This design was run with a modified .lib file in place of the original IHP SG13G2 PDK's. Gate delays, capacitances and power were changed (see the excerpt below), so these are not the results of the original IHP SG13G2. The PDK's .lef, .gds and wire RC files are unchanged.

## src/rtl/apb_cmd_master.sv

```systemverilog
// apb_cmd_master: turns a valid/ready command stream into single APB
// transfers and reports read data, slave error and timeout on a
// valid/ready response channel. One transfer is in flight at a time.
module apb_cmd_master #(
  parameter int ADDR_W         = 32,
  parameter int DATA_W         = 32,
  parameter int TIMEOUT_CYCLES = 255,
  parameter int CNT_W          = 8
) (
  input  logic              clk_in,
  input  logic              reset_int,
  // command channel
  input  logic              cmd_valid,
  output logic              cmd_ready,
  input  logic [ADDR_W-1:0] cmd_addr,
  input  logic [DATA_W-1:0] cmd_wdata,
  input  logic              cmd_write,
  // response channel
  output logic              rsp_valid,
  input  logic              rsp_ready,
  output logic [DATA_W-1:0] rsp_rdata,
  output logic              rsp_err,
  output logic              rsp_timeout,
  output logic              busy,
  // APB requester
  output logic [ADDR_W-1:0] PADDR,
  output logic              PSEL,
  output logic              PENABLE,
  output logic              PWRITE,
  output logic [DATA_W-1:0] PWDATA,
  input  logic [DATA_W-1:0] PRDATA,
  input  logic              PREADY,
  input  logic              PSLVERR
);

  typedef enum logic [1:0] {
    IDLE   = 2'd0,
    SETUP  = 2'd1,
    ACCESS = 2'd2,
    RESP   = 2'd3
  } state_t;

  // A zero TIMEOUT_CYCLES disables the abort path entirely; the compare
  // value is forced to zero then so the cast never sees a negative number.
  localparam bit               TO_EN   = (TIMEOUT_CYCLES != 0);
  localparam logic [CNT_W-1:0] TO_LAST = (TIMEOUT_CYCLES == 0) ? '0
                                         : CNT_W'(TIMEOUT_CYCLES - 1);

  state_t            state, state_nxt;
  logic [CNT_W-1:0]  wait_cnt, wait_cnt_nxt;
  logic [ADDR_W-1:0] paddr_nxt;
  logic [DATA_W-1:0] pwdata_nxt;
  logic              pwrite_nxt;
  logic              psel_nxt;
  logic              penable_nxt;
  logic              rsp_valid_nxt;
  logic [DATA_W-1:0] rsp_rdata_nxt;
  logic              rsp_err_nxt;
  logic              rsp_timeout_nxt;

  // The command side only ever sees the state register, so acceptance is
  // never combinationally dependent on the response side (no bypass).
  assign cmd_ready = (state == IDLE);
  assign busy      = (state != IDLE);

  // State register plus every registered output; reset drops any transfer
  // and any pending response on the spot.
  always_ff @(posedge clk_in or posedge reset_int) begin
    if (reset_int) begin
      state       <= IDLE;
      wait_cnt    <= '0;
      PADDR       <= '0;
      PWDATA      <= '0;
      PWRITE      <= 1'b0;
      PSEL        <= 1'b0;
      PENABLE     <= 1'b0;
      rsp_valid   <= 1'b0;
      rsp_rdata   <= '0;
      rsp_err     <= 1'b0;
      rsp_timeout <= 1'b0;
    end else begin
      state       <= state_nxt;
      wait_cnt    <= wait_cnt_nxt;
      PADDR       <= paddr_nxt;
      PWDATA      <= pwdata_nxt;
      PWRITE      <= pwrite_nxt;
      PSEL        <= psel_nxt;
      PENABLE     <= penable_nxt;
      rsp_valid   <= rsp_valid_nxt;
      rsp_rdata   <= rsp_rdata_nxt;
      rsp_err     <= rsp_err_nxt;
      rsp_timeout <= rsp_timeout_nxt;
    end
  end

  // Next-state and next-output decode; everything holds unless a state
  // below changes it, which keeps PADDR/PWDATA/PWRITE at their last values.
  always_comb begin
    state_nxt       = state;
    wait_cnt_nxt    = wait_cnt;
    paddr_nxt       = PADDR;
    pwdata_nxt      = PWDATA;
    pwrite_nxt      = PWRITE;
    psel_nxt        = PSEL;
    penable_nxt     = PENABLE;
    rsp_valid_nxt   = rsp_valid;
    rsp_rdata_nxt   = rsp_rdata;
    rsp_err_nxt     = rsp_err;
    rsp_timeout_nxt = rsp_timeout;

    case (state)
      IDLE: begin
        if (cmd_valid) begin
          paddr_nxt  = cmd_addr;
          pwdata_nxt = cmd_wdata;
          pwrite_nxt = cmd_write;
          psel_nxt   = 1'b1;
          state_nxt  = SETUP;
        end
      end

      SETUP: begin
        penable_nxt  = 1'b1;
        wait_cnt_nxt = '0;
        state_nxt    = ACCESS;
      end

      ACCESS: begin
        // PREADY is checked first so a ready slave beats a same-cycle timeout.
        if (PREADY) begin
          psel_nxt        = 1'b0;
          penable_nxt     = 1'b0;
          rsp_rdata_nxt   = PWRITE ? '0 : PRDATA;
          rsp_err_nxt     = PSLVERR;
          rsp_timeout_nxt = 1'b0;
          rsp_valid_nxt   = 1'b1;
          state_nxt       = RESP;
        end else if (TO_EN && (wait_cnt == TO_LAST)) begin
          psel_nxt        = 1'b0;
          penable_nxt     = 1'b0;
          rsp_rdata_nxt   = '0;
          rsp_err_nxt     = 1'b1;
          rsp_timeout_nxt = 1'b1;
          rsp_valid_nxt   = 1'b1;
          state_nxt       = RESP;
        end else begin
          wait_cnt_nxt = wait_cnt + 1'b1;
        end
      end

      RESP: begin
        if (rsp_ready) begin
          rsp_valid_nxt = 1'b0;
          state_nxt     = IDLE;
        end
      end

      default: begin
        state_nxt = IDLE;
      end
    endcase
  end

endmodule
```

## config.mk

```make
export PLATFORM = ihp-sg13g2
export DESIGN_NAME = apb_cmd_master
export DESIGN_NICKNAME = d
export VERILOG_FILES = /design/src/rtl/apb_cmd_master.sv
export SDC_FILE = /design/constraint.sdc
export NUM_CORES = 1
export LEC_CHECK = 0
export BUFFER_PORTS_ARGS = -buffer_cell sg13g2_buf_2
export CAP_MARGIN = 20
export CORE_MARGIN = 30
export CORE_UTILIZATION = 50
export CTS_BUF_LIST = sg13g2_buf_8
export CTS_CLUSTER_SIZE = 6
export DETAILED_ROUTE_END_ITERATION = 10
export LIB_FILES = /design/modified/sg13g2_stdcell_typ_1p20V_25C.lib
export PLACE_DENSITY_LB_ADDON = 0.05
export SLEW_MARGIN = 20
export SYNTH_ARGS = -nofsm -noshare
export SYNTH_HDL_FRONTEND = slang
export SYNTH_SLANG_ARGS = --single-unit
```

## constraint.sdc

```tcl
create_clock -name clk_in -period 7.8 [get_ports clk_in]
set_clock_uncertainty 0.2 [all_clocks]
set_input_delay 1.95 -clock clk_in [delete_from_list [all_inputs] [get_ports clk_in]]
set_output_delay 1.95 -clock clk_in [all_outputs]
set_load 0.02 [all_outputs]
```

## ihp-sg13g2_excerpts/config.mk

```make
# Excerpt of ihp-sg13g2/config.mk
# The design's config.mk overrides what is set with ?=.
export DONT_USE_CELLS += \
sg13g2_lgcp_1 \
sg13g2_sighold \
sg13g2_slgcp_1 \
sg13g2_dfrbp_2
export IO_PLACER_V ?= Metal2
export IO_PLACER_H ?= Metal3
export MIN_ROUTING_LAYER    ?= Metal2
export MAX_ROUTING_LAYER    ?= Metal5
```

## ihp-sg13g2_excerpts/tech.lef

```lef
# Excerpt of ihp-sg13g2/lef/sg13g2_tech.lef
LAYER Metal2
  TYPE ROUTING ;
  DIRECTION VERTICAL ;
  PITCH 0.48 ;
  WIDTH 0.20 ;
END Metal2
LAYER Metal3
  TYPE ROUTING ;
  DIRECTION HORIZONTAL ;
  PITCH 0.42 ;
  WIDTH 0.20 ;
END Metal3
LAYER Metal4
  TYPE ROUTING ;
  DIRECTION VERTICAL ;
  PITCH 0.48 ;
  WIDTH 0.20 ;
END Metal4
LAYER Metal5
  TYPE ROUTING ;
  DIRECTION HORIZONTAL ;
  PITCH 0.42 ;
  WIDTH 0.20 ;
END Metal5
# Excerpt of ihp-sg13g2/lef/sg13g2_stdcell.lef
SITE CoreSite
  CLASS CORE ;
  SIZE 0.48 BY 3.78 ;
END CoreSite
```

## ihp-sg13g2_excerpts/setRC.tcl

```tcl
# Excerpt of ihp-sg13g2/setRC.tcl
# Resistance in kohm and capacitance in pF, per um of wire. Final timing uses extracted values instead.
set_layer_rc -layer Metal2 -resistance 2.53519E-03 -capacitance 1.69121E-04
set_layer_rc -layer Metal3 -resistance 1.54329E-03 -capacitance 1.82832E-04
set_layer_rc -layer Metal4 -resistance 6.31424E-04 -capacitance 1.66454E-04
set_layer_rc -layer Metal5 -resistance 6.84051E-04 -capacitance 8.57431E-05
set_wire_rc -signal -resistance 2.07259E-03 -capacitance 1.73072E-04
set_wire_rc -clock -resistance 2.48603E-03 -capacitance 1.44812E-04
```

## ihp-sg13g2_excerpts/modified/cells.lib

```liberty
/* modified .lib: these are not the original PDK's values */
/* Excerpt of the modified library that the flow read. Cells: for some kinds of gate, the type with
   the most total area after synthesis of the first run. It also covers part of the worst setup path
   after synthesis of the first run. Some of that path's arcs have their delay table, with only the
   index points near the path's slews and loads. Further tables are examples, with their first few
   index points only. Other cells, attributes and tables are omitted. */
/* /design/modified/sg13g2_stdcell_typ_1p20V_25C.lib (modified) */
library (sg13g2_stdcell_typ_1p20V_25C) {
  delay_model : table_lookup;
  capacitive_load_unit (1,pf);
  leakage_power_unit : "1pW";
  time_unit : "1ns";
  voltage_unit : "1V";
  nom_voltage : 1.2;
  power_lut_template (POWER_7x7ds1) {
    variable_1 : input_transition_time;
    variable_2 : total_output_net_capacitance;
  }
  lu_table_template (TIMING_DELAY_7x7ds1) {
    variable_1 : input_net_transition;
    variable_2 : total_output_net_capacitance;
  }
  power_lut_template (passive_POWER_7x1ds1) {
    variable_1 : input_transition_time;
  }
  cell (sg13g2_a221oi_1) {
    area : 14.5152;
    cell_leakage_power : 181.534;
    pin (Y) {
      direction : "output";
      function : "!((A1*A2)+(B1*B2)+C1)";
      timing () {
        related_pin : "A1";
        timing_sense : negative_unate;
        timing_type : combinational;
        cell_rise (TIMING_DELAY_7x7ds1) {
          index_1 ("0.0186, 0.0966");
          index_2 ("0.001, 0.0234");
          values ( \
            "0.118537, 0.341159", \
            "0.150002, 0.374958" \
          );
        }
      }
    }
    pin (A1) {
      direction : "input";
      capacitance : 0.00361919;
      rise_capacitance : 0.00358832;
      fall_capacitance : 0.00365006;
    }
    pin (A2) {
      direction : "input";
      capacitance : 0.00366301;
      rise_capacitance : 0.00372193;
      fall_capacitance : 0.00360411;
    }
    pin (B1) {
      direction : "input";
      capacitance : 0.00356793;
      rise_capacitance : 0.00355778;
      fall_capacitance : 0.00357808;
    }
    pin (B2) {
      direction : "input";
      capacitance : 0.00368512;
      rise_capacitance : 0.003764;
      fall_capacitance : 0.00360625;
    }
    pin (C1) {
      direction : "input";
      capacitance : 0.0034842;
      rise_capacitance : 0.00357871;
      fall_capacitance : 0.00338968;
    }
  }
  cell (sg13g2_and2_1) {
    area : 9.072;
    cell_leakage_power : 206.415;
    pin (X) {
      direction : "output";
      function : "(A*B)";
      timing () {
        related_pin : "B";
        timing_sense : positive_unate;
        timing_type : combinational;
        cell_rise (TIMING_DELAY_7x7ds1) {
          index_1 ("0.174, 0.3294, 0.6408");
          index_2 ("0.001, 0.0234, 0.039");
          values ( \
            "0.221148, 0.348642, 0.427307", \
            "0.275875, 0.407912, 0.486437", \
            "0.350811, 0.496775, 0.574459" \
          );
        }
      }
      internal_power () {
        related_pin : "B";
        rise_power (POWER_7x7ds1) {
          index_1 ("0.0186, 0.0966, 0.174");
          index_2 ("0.001, 0.0234");
          values ( \
            "0.00731058, 0.00768711", \
            "0.00707993, 0.00741699", \
            "0.00703792, 0.00731889" \
          );
        }
      }
    }
    pin (A) {
      direction : "input";
      capacitance : 0.00320363;
      rise_capacitance : 0.00320591;
      fall_capacitance : 0.00320133;
    }
    pin (B) {
      direction : "input";
      capacitance : 0.00319551;
      rise_capacitance : 0.00326277;
      fall_capacitance : 0.00312825;
    }
  }
  cell (sg13g2_buf_1) {
    area : 7.2576;
    pin (X) {
      direction : "output";
      function : "A";
      timing () {
        related_pin : "A";
        timing_sense : positive_unate;
        timing_type : combinational;
        cell_rise (TIMING_DELAY_7x7ds1) {
          index_1 ("0.0966, 0.174, 0.3294, 0.6408");
          index_2 ("0.0234, 0.039");
          values ( \
            "0.25518, 0.329816", \
            "0.292032, 0.366527", \
            "0.346624, 0.420978", \
            "0.425804, 0.49952" \
          );
        }
      }
    }
    pin (A) {
      direction : "input";
      capacitance : 0.00224076;
      rise_capacitance : 0.0022698;
      fall_capacitance : 0.00221171;
    }
  }
  cell (sg13g2_buf_4) {
    area : 14.5152;
    cell_leakage_power : 428.44;
    pin (X) {
      direction : "output";
      function : "A";
    }
    pin (A) {
      direction : "input";
      capacitance : 0.00366513;
      rise_capacitance : 0.00382061;
      fall_capacitance : 0.00350966;
    }
  }
  cell (sg13g2_dfrbpq_1) {
    area : 48.9888;
    cell_leakage_power : 398.202;
    pin (Q) {
      direction : "output";
      function : "IQ";
      timing () {
        related_pin : "CLK";
        timing_sense : non_unate;
        timing_type : rising_edge;
        cell_rise (TIMING_DELAY_7x7ds1) {
          index_1 ("0.0186, 0.0966");
          index_2 ("0.001, 0.0234");
          values ( \
            "0.281362, 0.398801", \
            "0.348989, 0.467464" \
          );
        }
      }
    }
    pin (CLK) {
      direction : "input";
      capacitance : 0.00299125;
      rise_capacitance : 0.0032069;
      fall_capacitance : 0.00273967;
      internal_power () {
        rise_power (passive_POWER_7x1ds1) {
          index_1 ("0.0186, 0.0966");
          values ( \
            "0.0102735, 0.00991427" \
          );
        }
      }
    }
    pin (D) {
      direction : "input";
      capacitance : 0.00153319;
      rise_capacitance : 0.00152229;
      fall_capacitance : 0.0015441;
    }
    pin (RESET_B) {
      direction : "input";
      capacitance : 0.00549359;
      rise_capacitance : 0.00550432;
      fall_capacitance : 0.00548465;
    }
    ff (IQ,IQN) {
      clear : "RESET_B'";
      clocked_on : "CLK";
      next_state : "D";
    }
  }
  cell (sg13g2_inv_1) {
    area : 5.4432;
    cell_leakage_power : 98.285;
    pin (Y) {
      direction : "output";
      function : "!(A)";
      timing () {
        related_pin : "A";
        timing_sense : negative_unate;
        timing_type : combinational;
        cell_fall (TIMING_DELAY_7x7ds1) {
          index_1 ("0.0186, 0.0966");
          index_2 ("0.001, 0.0234");
          values ( \
            "0.0391711, 0.142132", \
            "0.0781779, 0.232164" \
          );
        }
      }
    }
    pin (A) {
      direction : "input";
      capacitance : 0.00318287;
      rise_capacitance : 0.00324031;
      fall_capacitance : 0.00312544;
    }
  }
  cell (sg13g2_mux2_1) {
    area : 18.144;
    cell_leakage_power : 347.338;
    pin (X) {
      direction : "output";
      function : "(!S*A0)+(S*A1)";
      timing () {
        related_pin : "A1";
        timing_sense : positive_unate;
        timing_type : combinational;
        cell_rise (TIMING_DELAY_7x7ds1) {
          index_1 ("0.0186, 0.0966");
          index_2 ("0.001, 0.0234, 0.039");
          values ( \
            "0.109486, 0.217829, 0.282415", \
            "0.158182, 0.268947, 0.333764" \
          );
        }
      }
      internal_power () {
        related_pin : "S";
        rise_power (POWER_7x7ds1) {
          index_1 ("0.0186, 0.0966");
          index_2 ("0.001, 0.0234, 0.039");
          values ( \
            "0.0084414, 0.00879535, 0.00882093", \
            "0.00835645, 0.00869246, 0.00874677" \
          );
        }
      }
    }
    pin (A0) {
      direction : "input";
      capacitance : 0.00316983;
      rise_capacitance : 0.00321823;
      fall_capacitance : 0.00312141;
    }
    pin (A1) {
      direction : "input";
      capacitance : 0.00328846;
      rise_capacitance : 0.00333667;
      fall_capacitance : 0.00324024;
    }
    pin (S) {
      direction : "input";
      capacitance : 0.00575735;
      rise_capacitance : 0.00581011;
      fall_capacitance : 0.00570459;
    }
  }
  cell (sg13g2_nand2_1) {
    area : 7.2576;
    cell_leakage_power : 60.9342;
    pin (Y) {
      direction : "output";
      function : "!(A*B)";
      timing () {
        related_pin : "A";
        timing_sense : negative_unate;
        timing_type : combinational;
        cell_rise (TIMING_DELAY_7x7ds1) {
          index_1 ("0.0186, 0.0966");
          index_2 ("0.001, 0.0234, 0.039");
          values ( \
            "0.029079, 0.111181, 0.166523", \
            "0.0559432, 0.165777, 0.223092" \
          );
        }
      }
    }
    pin (A) {
      direction : "input";
      capacitance : 0.00375171;
      rise_capacitance : 0.00380593;
      fall_capacitance : 0.00369749;
    }
    pin (B) {
      direction : "input";
      capacitance : 0.00387156;
      rise_capacitance : 0.00402484;
      fall_capacitance : 0.00371826;
    }
  }
  cell (sg13g2_nor2_1) {
    area : 7.2576;
    pin (Y) {
      direction : "output";
      function : "!(A+B)";
      timing () {
        related_pin : "A";
        timing_sense : negative_unate;
        timing_type : combinational;
        cell_rise (TIMING_DELAY_7x7ds1) {
          index_1 ("0.0966, 0.174");
          index_2 ("0.001, 0.0234");
          values ( \
            "0.0925109, 0.287696", \
            "0.11064, 0.325986" \
          );
        }
      }
    }
    pin (A) {
      direction : "input";
      capacitance : 0.00325353;
      rise_capacitance : 0.00322303;
      fall_capacitance : 0.00328402;
    }
    pin (B) {
      direction : "input";
      capacitance : 0.00312339;
      rise_capacitance : 0.00320226;
      fall_capacitance : 0.00304451;
    }
  }
  cell (sg13g2_nor3_1) {
    area : 9.072;
    cell_leakage_power : 67.5097;
    pin (Y) {
      direction : "output";
      function : "!(A+B+C)";
    }
    pin (A) {
      direction : "input";
      capacitance : 0.00322175;
      rise_capacitance : 0.00317804;
      fall_capacitance : 0.00326545;
    }
    pin (B) {
      direction : "input";
      capacitance : 0.00323382;
      rise_capacitance : 0.00322354;
      fall_capacitance : 0.00324411;
    }
    pin (C) {
      direction : "input";
      capacitance : 0.00310167;
      rise_capacitance : 0.00318451;
      fall_capacitance : 0.00301883;
    }
  }
  cell (sg13g2_o21ai_1) {
    area : 9.072;
    cell_leakage_power : 146.902;
    pin (Y) {
      direction : "output";
      function : "!((A1+A2)*B1)";
      timing () {
        related_pin : "A1";
        timing_sense : negative_unate;
        timing_type : combinational;
        cell_rise (TIMING_DELAY_7x7ds1) {
          index_1 ("0.0186, 0.0966, 0.174");
          index_2 ("0.001, 0.0234, 0.039");
          values ( \
            "0.0802098, 0.268352, 0.397181", \
            "0.114418, 0.307238, 0.436406", \
            "0.136661, 0.340518, 0.470159" \
          );
        }
      }
    }
    pin (A1) {
      direction : "input";
      capacitance : 0.00482132;
      rise_capacitance : 0.00495378;
      fall_capacitance : 0.00468886;
    }
    pin (A2) {
      direction : "input";
      capacitance : 0.00477706;
      rise_capacitance : 0.00504438;
      fall_capacitance : 0.00450973;
    }
    pin (B1) {
      direction : "input";
      capacitance : 0.00458977;
      rise_capacitance : 0.00471846;
      fall_capacitance : 0.00446109;
    }
  }
  cell (sg13g2_or3_1) {
    area : 12.7008;
    cell_leakage_power : 107.292;
    pin (X) {
      direction : "output";
      function : "(A+B+C)";
      timing () {
        related_pin : "A";
        timing_sense : positive_unate;
        timing_type : combinational;
        cell_rise (TIMING_DELAY_7x7ds1) {
          index_1 ("0.0186, 0.0966");
          index_2 ("0.001, 0.0234");
          values ( \
            "0.0897334, 0.183754", \
            "0.146564, 0.241133" \
          );
        }
      }
    }
    pin (A) {
      direction : "input";
      capacitance : 0.00277583;
      rise_capacitance : 0.00278715;
      fall_capacitance : 0.00276452;
    }
    pin (B) {
      direction : "input";
      capacitance : 0.00270456;
      rise_capacitance : 0.00274389;
      fall_capacitance : 0.00266524;
    }
    pin (C) {
      direction : "input";
      capacitance : 0.0025713;
      rise_capacitance : 0.00267435;
      fall_capacitance : 0.00246825;
    }
  }
}
```

(results with the modified .lib)
=== Cells and area after synthesis of the first run, for the excerpt's cell types ===
{| class="wikitable"
|+ Instances and area
! library cell !! number !! total area (µm²)
|-
| dfrbpq_1 || 112 || 5486.7
|-
| mux2_1 || 99 || 1796.3
|-
| and2_1 || 33 || 299.4
|-
| inv_1 || 14 || 76.2
|-
| a221oi_1 || 5 || 72.6
|-
| buf_4 || 5 || 72.6
|-
| or3_1 || 4 || 50.8
|-
| nor3_1 || 5 || 45.4
|-
| buf_1 || 6 || 43.5
|-
| nand2_1 || 4 || 29.0
|-
| nor2_1 || 4 || 29.0
|-
| o21ai_1 || 2 || 18.1
|-
| types not in the excerpt (14) || 37 || 448.1
|-
| total || 330 || 8467.8
|}

=== Slew, load and delay along the worst setup path after synthesis of the first run ===
No wires, ideal clock.

* Path type: in2reg
* Arrival at the input port: 1.9500 ns

{| class="wikitable"
|+ Arc by arc
! library cell !! arc !! edges !! slew at the input (ns) !! output load (pF) !! cell delay (ns)
|-
| inv_1 || A->Y || rise->fall || 0.0000 || 0.0206 || 0.1093
|-
| nor2_1 || A->Y || fall->rise || 0.1255 || 0.0133 || 0.2109
|-
| buf_1 || A->X || rise->rise || 0.2037 || 0.0326 || 0.3465
|-
| and2_1 || B->X || rise->rise || 0.2426 || 0.0033 || 0.2588
|-
| mux2_1 || A1->X || rise->rise || 0.0604 || 0.0015 || 0.1381
|}

* Data arrival time: 3.0137 ns
* Data required time: 7.3791 ns
* Path slack: 4.3654 ns

(results with the modified .lib)
==> results.txt, run 1 <==
Status = finished with violations
Failing checks = max-fanout violations
Reg power frac = 51.8%
CTS resizes = 0
Pleak = 501 nW
Clk pwr share = 15.3%
CP Capture Point = rsp_rdata[0]$_DFFE_PP0P_
Grt ovf = 0
Tot GR Track Use = 7.51%
Area delta synth->final = 27.6%
Worst hold path class = reg -> reg
Clk root buf = buf_8
Core area = 16700 µm²
Starting Density = 50.8%
Cell family with most CP delay = buffers and inverters
Starting DRT DRC Count = 159
First-pass GRT wire length = 29200 µm
Top post-synthesis cells by area = dfrbpq_1 65%, mux2_1 21%, and2_1 3.5%
Final core occ = 64.9%
Die span in x = 190 µm
Critical Path Fanout Max = 8
PnR worst setup slack = 3.62 ns
RSZ-0062 raised after global routing = no
# diodes = 0
Area leader, netlist = dfrbpq_1
Dpl ws = 3.18 ns
Max-fanout violation count = 1
Post-CTS Repair Setup Buffers = 0
Wire per inst = 35.8 µm
Final setup viols = 0
Syn avg cell area = 25.7 µm²
Port Buffers = 206
Final nets = 680
# clock sinks = 112
Vias in the first global route = 3769
Chip height = 190 µm
Clock period minus worst slack = 4.18 ns
CP Depth = 9
Flops & latches, synth = 112
Comb pwr share = 32.9%
DIE AREA = 36200 µm²
Register area share after synthesis = 64.8%
Critical path required time = 7.81 ns
Setup CP Type = in -> reg
CP startpoint = PREADY
Vias per cell = 5.72
Power Internal = 1.67 mW
RePlAce Congestion = 0.599
Max-slew violation count = 0
Net count after synthesis = 433
Arr. time, crit path = 4.19 ns
Fmax = 239 MHz
Post-layout instance area = 10800 µm²
PwrDens = 211 nW/µm²
DP Area = 10400 µm²
Setup TNS = 0 ns
Worst r2r src = state[1]$_DFFE_PP0P_
Layout cell share with drive strength beyond 1 = 39.0%
# Taps = 0
# IOs = 207
Share of the synthesized area in the top cell type = 64.8%
Clock buffer count from CTS = 17
Unique masters post-synth = 26
# H-tree levels = 4
DRC = 0
Net Sw Frac = 26.8%
Non-Filler Instances = 575
Cell mode on critical path = buf_1
Yosys warns = 1
Critical Path Start Type = input port
Total Power = 2.28 mW
Final hold violations = 0
Initial antenna violation count = 0
Crit-path slowest cell = buf_1
Max-slew headroom = 82.5%
Clock transition at path regs = 0.06 ns
Max incr delay on CP = 0.35 ns
Maxcap violations = 0
Via count = 3287
NetSw = 0.611 mW
Critical-path cell list = buf_2 > inv_1 > nor2_1 > buf_1 > buf_1 > buf_1 > buf_1 > and2_1 > mux2_1
Mapped Area = 8470 µm²
Worst reg-to-reg path cell count = 6
Period utilisation layout = 53.6%
Top post-synthesis cells by count = 112 x dfrbpq_1, 99 x mux2_1, 33 x and2_1, 14 x inv_1
Pre-antenna DRT Iters = 4
Rows = 34
Primary FF master, synth = dfrbpq_1
Hold buffers post-CTS = 0
CTS tree = built
Largest net degree at the start of global routing = 17
Cell Count Post-Placement = 558
Slew @ Worst Pin = 0.438 ns
Crit. End Element = flop
R2r endpoint = PWDATA[29]$_DFFE_PP0P_
Clock buffer depth = 2
WP buf/inv = 6
Reg2reg setup slack = 4.50 ns
Clock Latency Late Sink = 0.43 ns
Final WL = 20600 µm
Final antenna-violating net count = 0
Cells after Synth = 330
Most instantiated library cell after synthesis = dfrbpq_1
Hold WS = 0.322 ns
HPWL after detailed placement = 17400 µm
VDD IR max = 0.00483 V
cell type report:
| type | count | area [µm²] |
|---|---|---|
| Multi-Input combinational cell | 187 | 2690 |
| Fill cell | 803 | 5850 |
| Sequential cell | 112 | 5490 |
| Timing Repair Buffer | 245 | 2150 |
| Clock buffer | 17 | 401 |
| Inverter | 14 | 76.2 |
layout by cell type (no fill, tap or decap), types with 3 or more instances in the layout:
cell      instances
dfrbpq_1        112
nand2_1           4
and2_1           33
nor3_1            5
buf_2           206
nor4_1            4
buf_8            17
inv_1            14
buf_1            39
and4_1            6
mux2_1           99
nand3_1           3
a21o_1            4
or3_1             4
a221oi_1          5
nor2b_1           4
nor2_1            4
worst min-delay path by stage:
stage | start | to | slack [ns] | cells past startpoint
after floorplan | rsp_valid$_DFFE_PP0P_ | rsp_valid$_DFFE_PP0P_ | 0.38 | 1
after global placement | PENABLE$_DFFE_PP0P_ | PENABLE$_DFFE_PP0P_ | 0.29 | 1
after detailed placement | PENABLE$_DFFE_PP0P_ | PENABLE$_DFFE_PP0P_ | 0.29 | 1
after CTS | PENABLE$_DFFE_PP0P_ | PENABLE$_DFFE_PP0P_ | 0.33 | 1
after global routing | PENABLE$_DFFE_PP0P_ | PENABLE$_DFFE_PP0P_ | 0.36 | 1
final | PENABLE$_DFFE_PP0P_ | PENABLE$_DFFE_PP0P_ | 0.32 | 1
cell families after synthesis:
| kind of cell | Yosys count | share of synthesized area, % |
|---|---|---|
| DFF | 112 | 64.8 |
| muxes | 99 | 21.2 |
| and+or+nand+nor | 73 | 8.38 |
| AOI/OAI and AO/OA | 15 | 2.19 |
| buffers and inverters | 31 | 3.43 |
state kept, by name (all words and copies together), names as in the netlist:
name	count
rsp_err	1
PSEL	1
rsp_rdata	32
PWDATA	32
rsp_timeout	1
state	2
wait_cnt	8
PADDR	32
PENABLE	1
PWRITE	1
rsp_valid	1
metal layers:
layer   vias to the layer above  GRT usage (%)  part of all wire (%)  routed length (µm)
Metal5                        -              0                     0                   0
Metal2                     1532           17.9                    52               10800
Metal3                       15           12.7                    48                9810
Metal1                     1740              -                     -                   -
Metal4                        0              0                  0.20                  41
power by group through the flow:
| stage | clock [mW] | sequential (mW) | combinational (mW) |
|---|---|---|---|
| after global placement | 0 | 1.19 | 0.756 |
| after detailed placement | 0 | 1.20 | 0.762 |
| after CTS | 0.357 | 1.18 | 0.764 |
| after global routing | 0.374 | 1.20 | 0.802 |
| final | 0.349 | 1.18 | 0.749 |
| after floorplan | 0 | 1.33 | 0.286 |
Power figures use the tool's default switching activity.
==> inputs of run 2 (changes only) <==
--- a/config.mk
+++ b/config.mk
@@ -5,6 +5,7 @@
 export SDC_FILE = /design/constraint.sdc
 export NUM_CORES = 1
 export LEC_CHECK = 0
+export ABC_AREA = 1
 export BUFFER_PORTS_ARGS = -buffer_cell sg13g2_buf_2
 export CAP_MARGIN = 20
 export CORE_MARGIN = 30
==> constraint.sdc (replaced) <==
create_clock -name clk_in -period 4.2 [get_ports clk_in]
set_clock_uncertainty 0.2 [all_clocks]
set_input_delay 1.05 -clock clk_in [delete_from_list [all_inputs] [get_ports clk_in]]
set_output_delay 1.05 -clock clk_in [all_outputs]
set_load 0.02 [all_outputs]
(results with the modified .lib)
==> results.txt, run 2 <==
Status = finished with violations
Failing checks = max-fanout violations
Post-CTS Repair Setup Buffers = 0
Grt ovf = 0
Core area = 16700 µm²
DRC = 0
RePlAce Congestion = 0.582
Vias in the first global route = 3901
Leading cell type in the layout, fill and taps excluded = buf_2
Top post-synthesis cells by count = 112 x dfrbpq_1, 64 x mux2_1, 41 x inv_1, 34 x o21ai_1, 32 x nand4_1
Comb pwr share = 34.8%
Largest net degree at the start of global routing = 17
CTS resizes = 0
NetSw = 1.22 mW
Crit. End Element = flop
RSZ-0062 raised after global routing = no
Final setup viols = 0
Cells after Synth = 376
Most frequent cells in the layout = 207 x buf_2, 112 x dfrbpq_1, 64 x mux2_1
Mapped Area = 8470 µm²
Share of the synthesized area in the top cell type = 64.8%
Hold WS = 0.328 ns
Cell Count Post-Placement = 612
PwrDens = 397 nW/µm²
Rows = 34
Hold buffers post-CTS = 0
Clock buffer depth = 2
Critical Path Start Type = flop
Clk root buf = buf_8
Max-slew violation count = 0
Area leader, netlist = dfrbpq_1
Final WL = 21000 µm
Fmax = 363 MHz
Maxcap violations = 0
CP startpoint = state[0]$_DFFE_PP0P_
Syn avg cell area = 22.5 µm²
Die span in x = 190 µm
Total Power = 4.29 mW
Chip height = 190 µm
Non-Filler Instances = 629
Top post-synthesis cells by area = dfrbpq_1 65%, mux2_1 14%, nand4_1 4.1%
Slew @ Worst Pin = 0.416 ns
Critical path required time = 4.17 ns
Largest regs = PADDR (32), PWDATA (32), rsp_rdata (32)
Pre-antenna DRT Iters = 4
CTS tree = built
Via count = 3590
Port Buffers = 206
Area delta synth->final = 27.5%
Worst hold path class = reg -> reg
First-pass GRT wire length = 30300 µm
CP Capture Point = rsp_rdata[18]$_DFFE_PP0P_
Final nets = 734
Setup TNS = 0 ns
Pleak = 495 nW
Starting Density = 50.9%
Primary FF master, synth = dfrbpq_1
Starting DRT DRC Count = 100
Net Sw Frac = 28.5%
Register area share after synthesis = 64.8%
# H-tree levels = 4
Period utilisation layout = 65.6%
Clk pwr share = 15.0%
VDD IR max = 0.00414 V
Reg2reg setup slack = 1.44 ns
Final core occ = 64.8%
# clock sinks = 112
Unique masters post-synth = 24
DIE AREA = 36200 µm²
Reg power frac = 50.2%
Arr. time, crit path = 2.72 ns
Max-slew headroom = 83.4%
Final antenna-violating net count = 0
Wire per inst = 33.5 µm
HPWL after detailed placement = 17900 µm
Vias per cell = 5.71
# Taps = 0
Net count after synthesis = 479
Layout cell share with drive strength beyond 1 = 37.8%
Clock Latency Late Sink = 0.43 ns
Flops & latches, synth = 112
Clock buffer count from CTS = 17
Most instantiated library cell after synthesis = dfrbpq_1
Power Internal = 3.07 mW
Critical Path Fanout Max = 8
# diodes = 0
Clock transition at path regs = 0.06 ns
Tot GR Track Use = 7.69%
Yosys warns = 1
Worst r2r src = state[0]$_DFFE_PP0P_
Initial antenna violation count = 0
R2r endpoint = rsp_rdata[18]$_DFFE_PP0P_
Max-fanout violation count = 1
# IOs = 207
Worst reg-to-reg path cell count = 8
Clock period minus worst slack = 2.76 ns
Final hold violations = 0
Setup CP Type = reg -> reg
## run 2: cell count changes in the layout (fill, tap and decap cells not counted), sizes merged, moves of 4 or more
| cell | before | now |
|---|---|---|
| nand2 | 4 | 30 |
| nand4 | 2 | 32 |
| a21oi | 3 | 8 |
| a221oi | 5 | 0 |
| o21ai | 2 | 34 |
| mux2 | 99 | 64 |
| buf | 262 | 274 |
| nor4 | 4 | 0 |
| and4 | 6 | 0 |
| inv | 14 | 44 |
| or3 | 4 | 0 |
| and2 | 33 | 0 |
| nor2 | 4 | 12 |
## run 2: stage by stage
| step | worst slack, ns | instance area (µm²) |
|---|---|---|
| finish | 1.44 | 10800 |
| global placement | 1.05 | 10400 |
| CTS | 1.43 | 10800 |
| detailed placement | 0.977 | 10400 |
| global route | 1.23 | 10800 |
| floorplan | 0.241 | 8480 |
## run 2: cell type report
type / instances / area, µm²
clock buffers: 17 / 401
flip-flops and latches: 112 / 5490
fillers: 801 / 5860
inverters: 44 / 247
repair buffers: 257 / 2240
multi-input cells: 199 / 2430
## run 2: power groups by stage
| stage | clock network [mW] | logic, mW | registers [mW] |
|---|---|---|---|
| floorplan | 0 | 0.637 | 2.43 |
| global placement | 0 | 1.50 | 2.17 |
| detailed placement | 0 | 1.52 | 2.18 |
| CTS | 0.658 | 1.52 | 2.16 |
| global route | 0.691 | 1.60 | 2.19 |
| finish | 0.645 | 1.49 | 2.15 |
## run 2: logic make-up (layout without fill, tap and decap cells)
group	after synthesis	count (layout)	share of synthesized area [%]
compound gates	45	45	5.05
xor+xnor	1	1	0.171
buf+inv	65	318	6.62
flops	112	112	64.8
mux	64	64	13.7
simple gates	89	89	9.70
## run 2: worst min path at each step
stage	start	endpoint	slack (ns)	cells after the start
after global placement	PENABLE$_DFFE_PP0P_	PENABLE$_DFFE_PP0P_	0.30	1
final	rsp_valid$_DFFE_PP0P_	rsp_valid$_DFFE_PP0P_	0.33	1
after floorplan	wait_cnt[7]$_DFFE_PP0P_	wait_cnt[7]$_DFFE_PP0P_	0.33	2
after CTS	rsp_valid$_DFFE_PP0P_	rsp_valid$_DFFE_PP0P_	0.33	1
after detailed placement	rsp_valid$_DFFE_PP0P_	rsp_valid$_DFFE_PP0P_	0.30	1
after global routing	rsp_valid$_DFFE_PP0P_	rsp_valid$_DFFE_PP0P_	0.35	1
## run 2: metal layers
metal | vias to the layer above | GRT usage (%) | wire length [µm]
Metal1 | 1886 | - | -
Metal5 | - | 0 | 0
Metal4 | 0 | 0 | 175
Metal3 | 49 | 12.9 | 9960
Metal2 | 1655 | 18.4 | 10900
## run 2: worst max-delay path: stages (launching register included)
cell and delay [ns]:
dfrbpq_1 0.42, inv_2 0.13, nand2_2 0.23, inv_2 0.26, buf_1 0.33, buf_1 0.29, buf_1 0.34, nand4_1 0.20
o21ai_1 0.10
==> inputs of run 3 (changes only) <==
==> constraint.sdc (replaced) <==
create_clock -name clk_in -period 2.6 [get_ports clk_in]
set_clock_uncertainty 0.2 [all_clocks]
set_input_delay 0.65 -clock clk_in [delete_from_list [all_inputs] [get_ports clk_in]]
set_output_delay 0.65 -clock clk_in [all_outputs]
set_load 0.02 [all_outputs]
(results with the modified .lib)
==> results.txt, run 3 (synthesis gave the netlist of run 2 again) <==
Period utilisation layout = 88.7%
Final nets = 737
Clock buffer count from CTS = 17
# clock sinks = 112
Cell Count Post-Placement = 615
Via count = 3557
Starting Density = 50.9%
Grt ovf = 0
Final WL = 21300 µm
Layout cell share with drive strength beyond 1 = 39.6%
Clk root buf = buf_8
Clock Latency Late Sink = 0.42 ns
Fillers = 790
Slew @ Worst Pin = 0.420 ns
Critical-path cell list = inv_2 > nand2_2 > inv_2 > buf_8 > buf_1 > nand4_1 > o21ai_1
CP startpoint = state[0]$_DFFE_PP0P_
Worst reg-to-reg path cell count = 7
Maxcap violations = 0
Core area = 16700 µm²
Failing checks = max-fanout violations
Final antenna-violating net count = 0
Reg2reg setup slack = 0.29 ns
Tot GR Track Use = 7.76%
Hold buffers post-CTS = 0
Cell family with most CP delay = buffers and inverters
Status = finished with violations
First-pass GRT wire length = 30500 µm
Register area = 5490 µm²
Largest net degree at the start of global routing = 17
DIE AREA = 36200 µm²
Rows = 34
Final hold violations = 0
Worst hold path class = in -> reg
Setup CP Type = reg -> reg
RePlAce Congestion = 0.594
RSZ-0062 raised after global routing = no
Arr. time, crit path = 2.29 ns
CTS tree = built
Die span in x = 190 µm
Most frequent cells in the layout = 213 x buf_2, 112 x dfrbpq_1, 64 x mux2_1
Pleak = 488 nW
Port Buffers = 206
Clock period minus worst slack = 2.31 ns
Worst hold path endpoint = rsp_rdata[4]$_DFFE_PP0P_
Max-slew headroom = 83.2%
Wire length on Metal4 = 152 µm
Max incr delay on CP = 0.42 ns
Wire per inst = 33.7 µm
Chip height = 190 µm
Cell mode on critical path = inv_2
Initial antenna violation count = 0
Max-slew violation count = 0
Vias per cell = 5.63
Vias in the first global route = 3902
Area delta synth->final = 29.1%
PwrDens = 640 nW/µm²
Pre-antenna DRT Iters = 4
Fmax = 434 MHz
Crit. End Element = flop
Critical Path Start Type = flop
Origin of the worst min-delay path = PRDATA[4]
VDD IR max = 0.00896 V
Metal2 Routed Length = 11400 µm
Critical Path Fanout Max = 8
# diodes = 0
HPWL after detailed placement = 18000 µm
Hold path depth = 3
R2r endpoint = rsp_rdata[26]$_DFFE_PP0P_
Largest regs = PADDR (32), PWDATA (32), rsp_rdata (32)
CTS resizes = 0
Non-Filler Instances = 632
Critical path required time = 2.59 ns
# IOs = 207
Final setup viols = 0
Clock transition at path regs = 0.06 ns
Setup TNS = 0 ns
# H-tree levels = 4
DRC = 0
Final core occ = 65.7%
Crit-path slowest cell = dfrbpq_1
Post-CTS Repair Setup Buffers = 0
Leading cell type in the layout, fill and taps excluded = buf_2
Max-fanout violation count = 1
Starting DRT DRC Count = 163
Multi-input gate area = 2430 µm²
Metal3 wire length = 9690 µm
# Taps = 0
Worst r2r src = state[0]$_DFFE_PP0P_
WP buf/inv = 4
Clock buffer depth = 2
run 3: worst min-delay path, cell delays in order:
cell,delay [ns]
buf_2,0.10
nand4_1,0.07
o21ai_1,0.06
run 3: worst max-delay path by stage:
| stage | endpoint | slack (ns) | depth (start not counted) |
|---|---|---|---|
| 2_1_floorplan | PADDR[0]$_DFFE_PP0P_ | 0.16 | 1 |
| 3_3_place_gp | PSEL$_DFFE_PP0P_ | 0.32 | 5 |
| 3_5_place_dp | PADDR[11]$_DFFE_PP0P_ | 0.05 | 5 |
| 4_1_cts | rsp_rdata[26]$_DFFE_PP0P_ | 0.30 | 7 |
| 5_1_grt | rsp_rdata[27]$_DFFE_PP0P_ | 0.15 | 6 |
| 6_report | rsp_rdata[26]$_DFFE_PP0P_ | 0.29 | 7 |
run 3: where the power goes:
| part | internal (mW) | switching (mW) |
|---|---|---|
| clock network | 0.642 | 0.395 |
| logic | 1.17 | 1.31 |
| registers | 3.19 | 0.290 |
run 3: through the flow:
| stage | power, mW | hold WS [ns] | instance area [µm²] | setup WS (ns) |
|---|---|---|---|---|
| 5_1_grt | 7.31 | 0.282 | 10900 | 0.145 |
| 4_1_cts | 7.07 | 0.286 | 10900 | 0.299 |
| 3_5_place_dp | 6.04 | 0.293 | 10500 | 0.0472 |
| 6_report | 7.00 | 0.311 | 10900 | 0.294 |
| 2_1_floorplan | 4.94 | 0.334 | 8480 | 0.158 |
| 3_3_place_gp | 5.99 | 0.288 | 10500 | 0.324 |
run 3: layer usage:
| layer | vias up | share of wire, % | GRT usage, % |
|---|---|---|---|
| Metal1 | 1884 | - | - |
| Metal2 | 1646 | 54 | 19.1 |
| Metal3 | 27 | 46 | 12.6 |
| Metal4 | 0 | 0.71 | 0 |
| Metal5 | - | 0 | 0 |
run 3: cell type report:
cell class / count / share of cell area [%]
Timing Repair Buffer: 260 / 21.7
Inverter: 44 / 2.29
Sequential cell: 112 / 50.2
Multi-Input combinational cell: 199 / 22.2
Clock buffer: 17 / 3.67
